### config.mk
export PLATFORM = asap7
export DESIGN_NAME = multiplicador_secuencial_flat
export DESIGN_NICKNAME = d
export VERILOG_FILES = /design/src/rtl/multiplicador_secuencial_if.sv /design/src/rtl/multiplicador_secuencial.sv /design/src/flat_wrapper.sv
export SDC_FILE = /design/constraint.sdc
export NUM_CORES = 1
export LEC_CHECK = 0
export BUFFER_PORTS_ARGS = -buffer_cell BUFx4_ASAP7_75t_R
export CELL_PAD_IN_SITES_DETAIL_PLACEMENT = 1
export CELL_PAD_IN_SITES_GLOBAL_PLACEMENT = 2
export CORE_MARGIN = 2
export CORE_UTILIZATION = 42
export CORNER = TC
export CTS_BUF_LIST = BUFx4_ASAP7_75t_R
export DETAILED_ROUTE_END_ITERATION = 12
export PLACE_DENSITY_LB_ADDON = 0.1
export SYNTH_ARGS = -nofsm -noshare
export SYNTH_HDL_FRONTEND = slang
export SYNTH_SLANG_ARGS = --single-unit
### constraint.sdc
# times in ps, capacitances in fF
create_clock -name clk -period 650 [get_ports clk]
set_clock_uncertainty 5 [all_clocks]
set_input_delay 65 -clock clk [delete_from_list [all_inputs] [get_ports clk]]
set_output_delay 65 -clock clk [all_outputs]
set_load 10 [all_outputs]
### src/rtl/multiplicador_secuencial_if.sv
// multiplicador_secuencial_if: request/response bundle of the multiplier.
// master drives iniciar/con_signo/operands; slave drives producto/terminado/ocupado.
interface multiplicador_secuencial_if #(
    parameter int ANCHO = 16
);
    logic               iniciar;
    logic               con_signo;
    logic [ANCHO-1:0]   operando_a;
    logic [ANCHO-1:0]   operando_b;
    logic [2*ANCHO-1:0] producto;
    logic               terminado;
    logic               ocupado;

    modport master (
        output iniciar,
        output con_signo,
        output operando_a,
        output operando_b,
        input  producto,
        input  terminado,
        input  ocupado
    );

    modport slave (
        input  iniciar,
        input  con_signo,
        input  operando_a,
        input  operando_b,
        output producto,
        output terminado,
        output ocupado
    );
endinterface

### src/rtl/multiplicador_secuencial.sv
// multiplicador_secuencial: shift-add ANCHO x ANCHO multiplier, signed or unsigned per request.
// Ports: clk, rst (async, active-high), bus (slave modport: iniciar, con_signo,
// operando_a, operando_b -> producto, terminado, ocupado).
// Optional MULT_FIN_TEMPRANO_EN: leave CALC as soon as the remaining multiplier bits are zero.
module multiplicador_secuencial #(
    parameter int ANCHO = 16
) (
    input  logic                          clk,
    input  logic                          rst,
    multiplicador_secuencial_if.slave     bus
);
    localparam int AP = 2 * ANCHO;
    localparam int CW = (ANCHO > 2) ? $clog2(ANCHO) : 1;

    typedef enum logic [1:0] {
        REPOSO = 2'd0,
        CALC   = 2'd1,
        FIN    = 2'd2
    } estado_t;

    estado_t          r_estado;
    estado_t          w_estado_sig;
    logic [ANCHO-1:0] r_mcand;
    logic [ANCHO-1:0] w_mcand_sig;
    logic [ANCHO-1:0] r_mult;
    logic [ANCHO-1:0] w_mult_sig;
    logic [AP-1:0]    r_acc;
    logic [AP-1:0]    w_acc_sig;
    logic [AP-1:0]    r_producto;
    logic [AP-1:0]    w_producto_sig;
    logic [CW-1:0]    r_cnt;
    logic [CW-1:0]    w_cnt_sig;
    logic             r_neg;
    logic             w_neg_sig;
    logic             r_terminado;
    logic             w_terminado_sig;

    logic             w_a_neg;
    logic             w_b_neg;
    logic [ANCHO-1:0] w_mag_a;
    logic [ANCHO-1:0] w_mag_b;
    logic [AP-1:0]    w_sumando;
    logic [ANCHO-1:0] w_mult_desp;
    logic             w_ultima;
    logic             w_fin_calc;

    // Magnitudes; -2^(ANCHO-1) negates to itself, which read unsigned is correct.
    assign w_a_neg = bus.con_signo & bus.operando_a[ANCHO-1];
    assign w_b_neg = bus.con_signo & bus.operando_b[ANCHO-1];
    assign w_mag_a = w_a_neg ? (~bus.operando_a + ANCHO'(1)) : bus.operando_a;
    assign w_mag_b = w_b_neg ? (~bus.operando_b + ANCHO'(1)) : bus.operando_b;

    assign w_sumando   = {{ANCHO{1'b0}}, r_mcand} << r_cnt;
    assign w_mult_desp = r_mult >> 1;
    assign w_ultima    = (r_cnt == CW'(ANCHO - 1));

`ifdef MULT_FIN_TEMPRANO_EN
    // Nothing left to add once the shifted multiplier is zero.
    assign w_fin_calc = w_ultima | (w_mult_desp == '0);
`else
    assign w_fin_calc = w_ultima;
`endif

    always_comb begin
        w_estado_sig    = r_estado;
        w_mcand_sig     = r_mcand;
        w_mult_sig      = r_mult;
        w_acc_sig       = r_acc;
        w_cnt_sig       = r_cnt;
        w_neg_sig       = r_neg;
        w_producto_sig  = r_producto;
        w_terminado_sig = 1'b0;
        unique case (r_estado)
            REPOSO: begin
                if (bus.iniciar) begin
                    w_mcand_sig  = w_mag_a;
                    w_mult_sig   = w_mag_b;
                    w_neg_sig    = w_a_neg ^ w_b_neg;
                    w_acc_sig    = '0;
                    w_cnt_sig    = '0;
                    w_estado_sig = CALC;
                end
            end
            CALC: begin
                if (r_mult[0]) begin
                    w_acc_sig = r_acc + w_sumando;
                end
                w_mult_sig = w_mult_desp;
                w_cnt_sig  = r_cnt + CW'(1);
                if (w_fin_calc) begin
                    w_estado_sig = FIN;
                end
            end
            FIN: begin
                w_producto_sig  = r_neg ? (~r_acc + AP'(1)) : r_acc;
                w_terminado_sig = 1'b1;
                w_estado_sig    = REPOSO;
            end
            default: begin
                w_estado_sig = REPOSO;
            end
        endcase
    end

    always_ff @(posedge clk or posedge rst) begin
        if (rst) begin
            r_estado    <= REPOSO;
            r_mcand     <= '0;
            r_mult      <= '0;
            r_acc       <= '0;
            r_cnt       <= '0;
            r_neg       <= 1'b0;
            r_producto  <= '0;
            r_terminado <= 1'b0;
        end else begin
            r_estado    <= w_estado_sig;
            r_mcand     <= w_mcand_sig;
            r_mult      <= w_mult_sig;
            r_acc       <= w_acc_sig;
            r_cnt       <= w_cnt_sig;
            r_neg       <= w_neg_sig;
            r_producto  <= w_producto_sig;
            r_terminado <= w_terminado_sig;
        end
    end

    assign bus.producto  = r_producto;
    assign bus.terminado = r_terminado;
    assign bus.ocupado   = (r_estado != REPOSO);

endmodule

### src/flat_wrapper.sv
// flat-port wrapper written by rule: the top's interface ports become plain ports
module multiplicador_secuencial_flat 
#(
    parameter int ANCHO = 16
)
  (clk, rst, bus_iniciar, bus_con_signo, bus_operando_a, bus_operando_b, bus_producto, bus_terminado, bus_ocupado);
  multiplicador_secuencial_if #(.ANCHO(ANCHO)) bus_i ();
  input  logic clk;
  input  logic rst;
  input wire logic [$bits(bus_i.iniciar)-1:0] bus_iniciar;
  input wire logic [$bits(bus_i.con_signo)-1:0] bus_con_signo;
  input wire logic [$bits(bus_i.operando_a)-1:0] bus_operando_a;
  input wire logic [$bits(bus_i.operando_b)-1:0] bus_operando_b;
  output wire logic [$bits(bus_i.producto)-1:0] bus_producto;
  output wire logic [$bits(bus_i.terminado)-1:0] bus_terminado;
  output wire logic [$bits(bus_i.ocupado)-1:0] bus_ocupado;
  assign bus_i.iniciar = bus_iniciar;
  assign bus_i.con_signo = bus_con_signo;
  assign bus_i.operando_a = bus_operando_a;
  assign bus_i.operando_b = bus_operando_b;
  assign bus_producto = bus_i.producto;
  assign bus_terminado = bus_i.terminado;
  assign bus_ocupado = bus_i.ocupado;
  multiplicador_secuencial #(.ANCHO(ANCHO)) u_core (.clk(clk), .rst(rst), .bus(bus_i));
endmodule
-- Word-level counts from Yosys, hierarchy flattened
Cells that the tools add are included.
- bitwise gates (word level): 6
- $add $sub $neg: 5
- mux-type cells: 14
- shift operators: 1
- reductions and logical operators: 7
- eq/ne operators: 6
- operators by type and width (cell ; number):
    2-to-1 mux 32 bit ; 3
    case mux 32 bit (2 select lines) ; 1
    2-to-1 mux 16 bit ; 3
    adder 16 x 1 -> 16 bit, second input constant ; 2
    adder 32 x 1 -> 32 bit, second input constant ; 1
    adder 32 bit ; 1
    NOT 16 bit ; 2
    NOT 32 bit ; 1
    case mux 16 bit (2 select lines) ; 1
    left shift 16 x 4 -> 32 bit ; 1
    case mux 4 bit (2 select lines) ; 1
    AND reduction 2 bit ; 3
    adder 4 x 1 -> 4 bit, second input constant ; 1
    == test 4 bit, second input constant ; 1
    2-to-1 mux 2 bit ; 2
    2-to-1 mux 4 bit ; 1
    != test 2 x 1 -> 1 bit, second input constant ; 2
    case mux 2 bit (2 select lines) ; 1
    nonzero test 2 bit ; 2
    AND reduction 3 bit ; 1
    bitwise AND 1 bit ; 2
    == test 2 x 1 -> 1 bit, second input constant ; 1
    == test 2 bit, second input constant ; 1
    logical NOT 2 bit ; 1
    3 further kinds ; 3
- bits in registers: 104

-- Depth between registers and ports, before layout
Gate-level depths: netlist of run 1.
- depth in word-level cells: 5
- gate-level depth with buffers: 15
- depth with buffers taken out: 12

-- Worst setup path after synthesis of run 1
Ideal clock, no wire load.
- path kind: register to register
- from: register u_core.r_cnt[0]
- to: register u_core.r_acc[28]
- setup time: 26.8 ps
- slack: 115.4 ps
- cell stages (with the launch flop): 14
- data required time: 618.2 ps
- arrival time: 502.8 ps
- path buffers: 1
- cells stage by stage: DFFASRHQNx1 -> INVx1 -> BUFx2 -> AOI211x1 -> AOI221x1 -> NOR3x1 -> OR4x1 -> OR4x1 -> OR5x1 -> OA221x2 -> OA22x2 -> OA211x2 -> XOR2x2 -> OAI22x1
- word-level cells in the longest chain between the ends: 4
- ends and longest elaborated chain (item ; line ; text):
    start, declared ; multiplicador_secuencial.sv:31 ; logic [CW-1:0] r_cnt;
    start signal, assigned ; multiplicador_secuencial.sv:120 ; r_cnt <= w_cnt_sig;
    left shift 16 x 4 -> 32 bit ; multiplicador_secuencial.sv:53 ; assign w_sumando = {{ANCHO{1'b0}}, r_mcand} << r_cnt;
    adder 32 bit ; multiplicador_secuencial.sv:86 ; w_acc_sig = r_acc + w_sumando;
    2-to-1 mux 32 bit ; multiplicador_secuencial.sv:85 ; if (r_mult[0]) begin
    case mux 32 bit (2 select lines) ; multiplicador_secuencial.sv:73 ; unique case (r_estado)
    end signal, assigned ; multiplicador_secuencial.sv:119 ; r_acc <= w_acc_sig;
    end, declared ; multiplicador_secuencial.sv:27 ; logic [AP-1:0] r_acc;
Every way passes these cells. The select of a mux whose other input is x is not followed.
A chain may end at the register's enable or synchronous reset.

-- Worst setup path in the final report of run 1
- from: register u_core.r_cnt[1]
- to: register u_core.r_acc[28]
Same word-level chain as after synthesis.

==> impl_metrics.ini, run 1 <==
[run_status]
status = finished clean

[clock_tree]
clk_path_buf_depth = 2
cts_tree = done
cts-root-buf = BUFx4
clock_latency_ps = 71
cts_hold_buffers = 0
cts_setup_buffers = 0
cts.repair.resized = 0
clock-sinks = 104
cts_made_buffers = 9
cts_max_level = 3
clkTransAtPathRegs_ps = 30

[global_route]
grt_pass1_vias = 10730
grt_max_degree = 60
grt_pass1_wl_um = 5945
overflow = 0
grt_usage_pct = 8.613

[synthesis]
ys_ff_latch = 104
yosysWarnings = 1
synth_compound_area_share_pct = 30.43
synthFlopType = DFFASRHQNx1
netlist.area_leader.share_pct = 25.50
syn-cell-area_um2 = 154.6
yosysSeqAreaShare_pct = 25.50
yosys.area.top_type = DFFASRHQNx1
synthTopCellsByCount = 116 x AO21x1, 104 x DFFASRHQNx1, 94 x INVx1, 86 x AND3x1
synth_cells = 1236
synth_comb_area_leader = compound AO/OA/AOI/OAI gates
synth-simple-area-share_pct = 26.18
postSynthAreaPerCell_um2 = 0.1251
ys_types = 47
synth_area_leaders = DFFASRHQNx1 26%, AO21x1 6.6%, XNOR2x2 6.4%
synth.most_common_cell = AO21x1
synthXorXnorAreaFrac_pct = 9.658
async_flop_share_pct = 100.0
synthAdderAreaFrac_pct = 1.019

[detailed_routing]
vias = 11830
routed_wl_um = 3903
postRouteAntennaNets = 0
drtPass1Iterations = 6
drt_iter0_markers = 280
wl_per_cell_um = 2.602
viasPerCell = 7.883
drc = 0

[setup_path]
cpMostUsedCell = OA211x2
cp-end-kind = flip-flop
required_ps = 693
cp_max_fo = 32
slowest_stage = DFFASRHQNx1
worstPathCellList = BUFx6f, NAND2x1, OA211x2, OR3x1, AND4x1, OR4x2, OR4x1, OR5x1, OA221x2, OA22x2, OA211x2, XOR2x2, OAI22x1
critPathMaxStageDelay_ps = 96
reg2reg_depth = 13
arrival_ps = 647
critPathKind = flip-flop to flip-flop
start_kind = flip-flop

[layout]
diodes = 0
num-fill-cells = 2474
nNetsFinal = 1391
area_delta_synth_final_pct = 8.017
drive_above_1_share_pct = 35.00

[run]
maxCapViolCount = 0

[placed_design]
hpwlAfterDp_um = 3202
place_congestion = 0.5870
port-buffer-count = 69

[die]
coreArea_um2 = 361.3
io_pins = 70
rows = 70
die_h_um = 23.19
start_util_pct = 42.79
die_area_um2 = 537.5
die_width_um = 23.19

[sta]
setup-violations-final = 0
rsz0062_at_grt = no
period_share_pct = 92.85
slew_viol_final = 0
worst_pin_slew_ps = 224.6
tns_ps = 0
hold_viol = 0
fmax_mhz = 1657
slew_headroom_pct = 29.81
fin_crit_ps = 603.6

[worst_hold_path]
hold_path.class = input port to async pin
-- layout make-up --
cell class | instances | area (um2) | share of cell area (%)
clock buffer | 10 | 1.021 | 0.6112
clock inverter | 6 | 0.4374 | 0.2619
inverter | 95 | 4.214 | 2.523
multi-input combinational | 949 | 104.0 | 62.30
sequential | 104 | 39.42 | 23.61
tap | 140 | 4.082 | 2.445
tie | 104 | 4.549 | 2.724
timing repair buffer | 92 | 9.229 | 5.527
-- metal layers --
layer / global-route usage [%] / wire length (um) / vias to the layer above
M7: 0 / 0 / -
M6: 0 / 0 / 0
M5: 1.217 / 43 / 0
M4: 1.664 / 214 / 31
M3: 17.74 / 1934 / 428
M2: 20.95 / 1711 / 6824
M1: - / - / 4542
-- cell families after synthesis --
group           after synthesis
simple gates                430
compound gates              414
buf+inv                     182
flops                       104
xor+xnor                     93
fa+ha+maj                    12
other cells                   1
-- worst max-delay path, delay by kind of cell (launching register included) --
kind / cells / cell delay, ps
buf+inv: 1 / 48
compound gates: 5 / 160
xor+xnor: 1 / 28
simple gates: 6 / 238
flops: 1 / 96
-- placed cells by master, fill, tap and decap left out, types with 35 or more instances in the layout --
cell type	count
TIEHIx1	104
INVx1	93
AND2x2	66
OA21x2	80
OR2x2	35
BUFx4	79
AND3x1	86
NOR2x1	35
OA211x2	57
XNOR2x2	62
NAND2x1	68
OR3x1	58
DFFASRHQNx1	104
AO21x1	116
OAI21x1	55
-- registers in the layout, summed over array words and instances, names as in the netlist --
name and count:
u_core.bus.producto 32, u_core.r_acc 32, u_core.r_mcand 16, u_core.r_mult 16
u_core.r_cnt 4, u_core.r_estado 2, u_core.bus.terminado 1, u_core.r_neg 1
-- worst paths after layout --
kind,from,to,slack [ps]
max reg2reg,u_core.r_cnt[1]$_DFFE_PP0P_,u_core.r_acc[28]$_DFFE_PP0P_,46
max,u_core.r_cnt[1]$_DFFE_PP0P_,u_core.r_acc[28]$_DFFE_PP0P_,46
min reg2reg,u_core.r_mult[5]$_DFFE_PP0P_,u_core.r_mult[5]$_DFFE_PP0P_,50
min,rst,u_core.r_acc[26]$_DFFE_PP0P_,15
max in group asynchronous,rst,u_core.r_acc[5]$_DFFE_PP0P_,487
min in group clk,bus_operando_b[14],u_core.r_mult[15]$_DFFE_PP0P_,24
-- through the flow --
step | std cells | hold slack (ps) | instance area, um2 | setup WS (ps) | util, %
final | 1500 | 14.63 | 167.0 | 46.44 | 46.22
after global routing | 1500 | 16.62 | 167.0 | 35.63 | 46.22
after CTS | 1500 | 20.02 | 167.0 | 51.73 | 46.22
after detailed placement | 1484 | 51.81 | 165.5 | 58.57 | 45.82
after global placement | 1484 | 51.30 | 165.5 | 65.04 | 45.82
after floorplan | 1339 | 48.96 | 159.1 | 115.4 | -
Power of run 1 is left out: the tool's default activity adds up to more than one toggle a clock period on the data nets, which glitch-free logic cannot reach.
==> run 2: changes to the inputs <==
ABC_CLOCK_PERIOD_IN_PS = 780   (was default)
clock period = 780 ps   (was 650 ps; I/O delays follow)
==> impl_metrics.ini, run 2 (synthesis gave the netlist of run 1 again) <==
[setup_path]
cp_max_fo = 25
slowest_stage = DFFASRHQNx1
critPathKind = flip-flop to flip-flop
arrival_ps = 719
required_ps = 824
worst-path-buf-inv = 1
cp-end-kind = flip-flop
start_kind = flip-flop
critPathMaxStageDelay_ps = 148
path_delay_family = simple AND/OR/NAND/NOR gates
worstPathCellList = BUFx3, NAND2x1, OA211x2, AOI221x1, NOR3x1, OR4x1, OR4x1, OR5x1, OA221x2, OA22x2, OA211x2, XOR2x2, OAI22x1

[detailed_routing]
routed-wl-m3_um = 1872
m2_length_um = 1729
vias = 11730
drt_iter0_markers = 294
wl_m4_um = 223
viasPerCell = 7.879
drc = 0
postRouteAntennaNets = 0
wl_per_cell_um = 2.616
drtPass1Iterations = 4
routed_wl_um = 3895

[clock_tree]
cts_setup_buffers = 0
cts_tree = done
cts.repair.resized = 0
cts_hold_buffers = 0
clkTransAtPathRegs_ps = 32
cts_max_level = 3
clk_path_buf_depth = 2
clock-sinks = 104
cts-root-buf = BUFx4
cts_made_buffers = 9
clock_latency_ps = 71

[placed_design]
hpwlAfterDp_um = 3142
port-buffer-count = 69
place_congestion = 0.5929

[die]
die_width_um = 23.19
start_util_pct = 42.79
die_area_um2 = 537.5
coreArea_um2 = 361.3
io_pins = 70
rows = 70
die_h_um = 23.19

[layout]
area_delta_synth_final_pct = 7.460
drive_above_1_share_pct = 34.47
final_cell_mix = 116 x AO21x1, 104 x DFFASRHQNx1, 104 x TIEHIx1, 93 x INVx1, 86 x AND3x1
nNetsFinal = 1380
diodes = 0
layout.cells.most_common = AO21x1

[global_route]
grt_pass1_vias = 10680
overflow = 0
grt_usage_pct = 8.646
grt_max_degree = 71
grt_pass1_wl_um = 5975

[sta]
hold_viol = 0
worst_pin_slew_ps = 230.5
slew_headroom_pct = 27.97
tns_ps = 0
rsz0062_at_grt = no
fin_crit_ps = 675.4
setup-violations-final = 0
slew_viol_final = 0
period_share_pct = 86.59
fmax_mhz = 1481

[run_status]
status = finished clean

[worst_hold_path]
hold_path.class = input port to async pin

[run]
maxCapViolCount = 0
## run 2: cell types whose count changed in the layout (fill, tap and decap cells not counted)
cell | previous run | this run
INVx3 | 4 | 3
BUFx6f | 3 | 1
CKINVDCx5p33 | 0 | 1
INVx4 | 0 | 1
INVx6 | 1 | 0
BUFx3 | 20 | 11
## run 2: worst paths after layout
| check | start | to | slack (ps) | cells after the start |
|---|---|---|---|---|
| min | rst | u_core.r_mult[5]$_DFFE_PP0P_ | 29 | 2 |
| max reg2reg | u_core.r_cnt[1]$_DFFE_PP0P_ | u_core.r_acc[28]$_DFFE_PP0P_ | 105 | 13 |
| min reg2reg | u_core.r_mult[10]$_DFFE_PP0P_ | u_core.r_mult[10]$_DFFE_PP0P_ | 50 | 1 |
| max in group asynchronous | rst | u_core.r_acc[7]$_DFFE_PP0P_ | 587 | 3 |
| max | u_core.r_cnt[1]$_DFFE_PP0P_ | u_core.r_acc[28]$_DFFE_PP0P_ | 105 | 13 |
| min in group clk | bus_operando_b[14] | u_core.r_mult[15]$_DFFE_PP0P_ | 37 | 3 |
## run 2: final cells by class
class	instances	area (um2)
Tie cell	104	4.549
Multi-Input combinational cell	949	104.0
Timing Repair Buffer	81	8.150
Inverter	95	4.214
Sequential cell	104	39.42
Tap cell	140	4.082
Clock inverter	6	0.6561
Fill cell	2474	195.2
Clock buffer	10	1.021
## run 2: per-layer routing
metal,part of all wire [%],global-route usage (%)
M2,44,21.47
M3,48,17.26
M4,5.7,1.556
M5,1.8,1.596
M6,0,0
M7,0,0
## run 2: through the flow
| stage | cell area [um2] | std cells | utilization (%) | hold WS [ps] | setup slack [ps] |
|---|---|---|---|---|---|
| floorplan | 159.1 | 1339 | - | 48.96 | 245.4 |
| global placement | 164.4 | 1473 | 45.52 | 51.31 | 125.0 |
| detailed placement | 164.4 | 1473 | 45.52 | 51.83 | 115.9 |
| CTS | 166.1 | 1489 | 45.98 | 29.83 | 109.8 |
| global route | 166.1 | 1489 | 45.98 | 25.91 | 85.05 |
| finish | 166.1 | 1489 | 45.98 | 29.07 | 104.6 |
Power of run 2 is left out for the same reason.
==> run 3: changes to the inputs <==
CORE_UTILIZATION = 45   (was 42)
==> impl_metrics.ini, run 3 (synthesis gave the netlist of run 1 again) <==
[detailed_routing]
postRouteAntennaNets = 0
routed_wl_um = 3854
drtPass1Iterations = 4
vias = 11930
drc = 0
drt_iter0_markers = 274
wl_per_cell_um = 2.594
viasPerCell = 8.026

[global_route]
overflow = 0
grt_pass1_wl_um = 5889
grt_pass1_vias = 10670
grt.busiest_layer = M2
grt_use_m2_pct = 21.78
grt_usage_pct = 8.951
use_m4_pct = 2.021
m3_usage_pct = 17.99
grt_max_degree = 60

[sta]
setup-violations-final = 0
period_share_pct = 85.73
rsz0062_at_grt = no
slew_headroom_pct = 28.40
slew_viol_final = 0
tns_ps = 0
hold_viol = 0
fmax_mhz = 1496
fin_crit_ps = 668.7
worst_pin_slew_ps = 229.1

[clock_tree]
cts_setup_buffers = 0
cts-root-buf = BUFx4
cts.repair.resized = 0
cts_tree = done
clk_path_buf_depth = 2
cts_hold_buffers = 0
cts_made_buffers = 9
cts_max_level = 3
clock-sinks = 104
clkTransAtPathRegs_ps = 33
clock_latency_ps = 71

[die]
rows = 68
coreArea_um2 = 339.1
start_util_pct = 45.59
io_pins = 70
die_area_um2 = 507.8
die_h_um = 22.53
die_width_um = 22.53

[setup_path]
required_ps = 826
critPathMaxStageDelay_ps = 120
arrival_ps = 715
start_kind = flip-flop
worst-path-buf-inv = 1
slowest_stage = DFFASRHQNx1
worstPathCellList = INVx1, OA211x2, OR3x1, AND4x1, OR4x2, OR4x1, OR5x1, OA221x2, OA22x2, OA211x2, XOR2x2, OAI22x1
path_delay_family = simple AND/OR/NAND/NOR gates
cp_max_fo = 18
critPathKind = flip-flop to flip-flop
cpMostUsedCell = OA211x2
cp-end-kind = flip-flop

[layout]
final_cell_mix = 116 x AO21x1, 104 x DFFASRHQNx1, 104 x TIEHIx1, 93 x INVx1, 86 x AND3x1
nNetsFinal = 1381
diodes = 0
area_delta_synth_final_pct = 7.432
drive_above_1_share_pct = 34.52
layout.cells.most_common = AO21x1

[run_status]
status = finished clean

[worst_hold_path]
hold_path.class = input port to async pin

[run]
maxCapViolCount = 0

[placed_design]
port-buffer-count = 69
hpwlAfterDp_um = 3078
place_congestion = 0.6028
-- run 3: layout make-up --
type,instances,area (um2)
tie,104,4.549
timing repair buffer,82,8.179
clock buffer,11,1.123
inverter,95,4.214
clock inverter,5,0.5978
sequential,104,39.42
fill,2386,173.0
tap,136,3.966
multi-input combinational,949,104.0
-- run 3: final timing paths --
check                                                  start                            end  slack [ps]  depth (start not counted)
max in group asynchronous                                rst   u_core.r_acc[13]$_DFFE_PP0P_         587                          3
worst max-delay path             u_core.r_cnt[2]$_DFFE_PP0P_   u_core.r_acc[28]$_DFFE_PP0P_         111                         12
worst max register to register   u_core.r_cnt[2]$_DFFE_PP0P_   u_core.r_acc[28]$_DFFE_PP0P_         111                         12
worst min register to register  u_core.r_mult[3]$_DFFE_PP0P_   u_core.r_mult[3]$_DFFE_PP0P_          50                          1
worst min-delay path                                     rst   u_core.r_mult[1]$_DFFE_PP0P_          28                          2
min in group clk                          bus_operando_b[14]  u_core.r_mult[15]$_DFFE_PP0P_          37                          3
-- run 3: per-stage QoR --
step	hold WS, ps	cells	setup WS, ps	util, %	area, um2
2_1_floorplan	48.96	1339	245.4	-	159.1
3_5_place_dp	52.23	1470	124.6	48.47	164.4
5_1_grt	27.21	1486	96.11	48.98	166.1
6_report	27.69	1486	111.3	48.98	166.1
3_3_place_gp	50.59	1470	133.5	48.47	164.4
4_1_cts	31.39	1486	120.6	48.98	166.1
-- run 3: per-layer routing --
metal  wire [um]  part of all wire (%)
M2          1644                    43
M3          1859                    48
M4           282                   7.3
M5            67                   1.7
M6             0                     0
M7             0                     0
Power of run 3 is left out for the same reason.
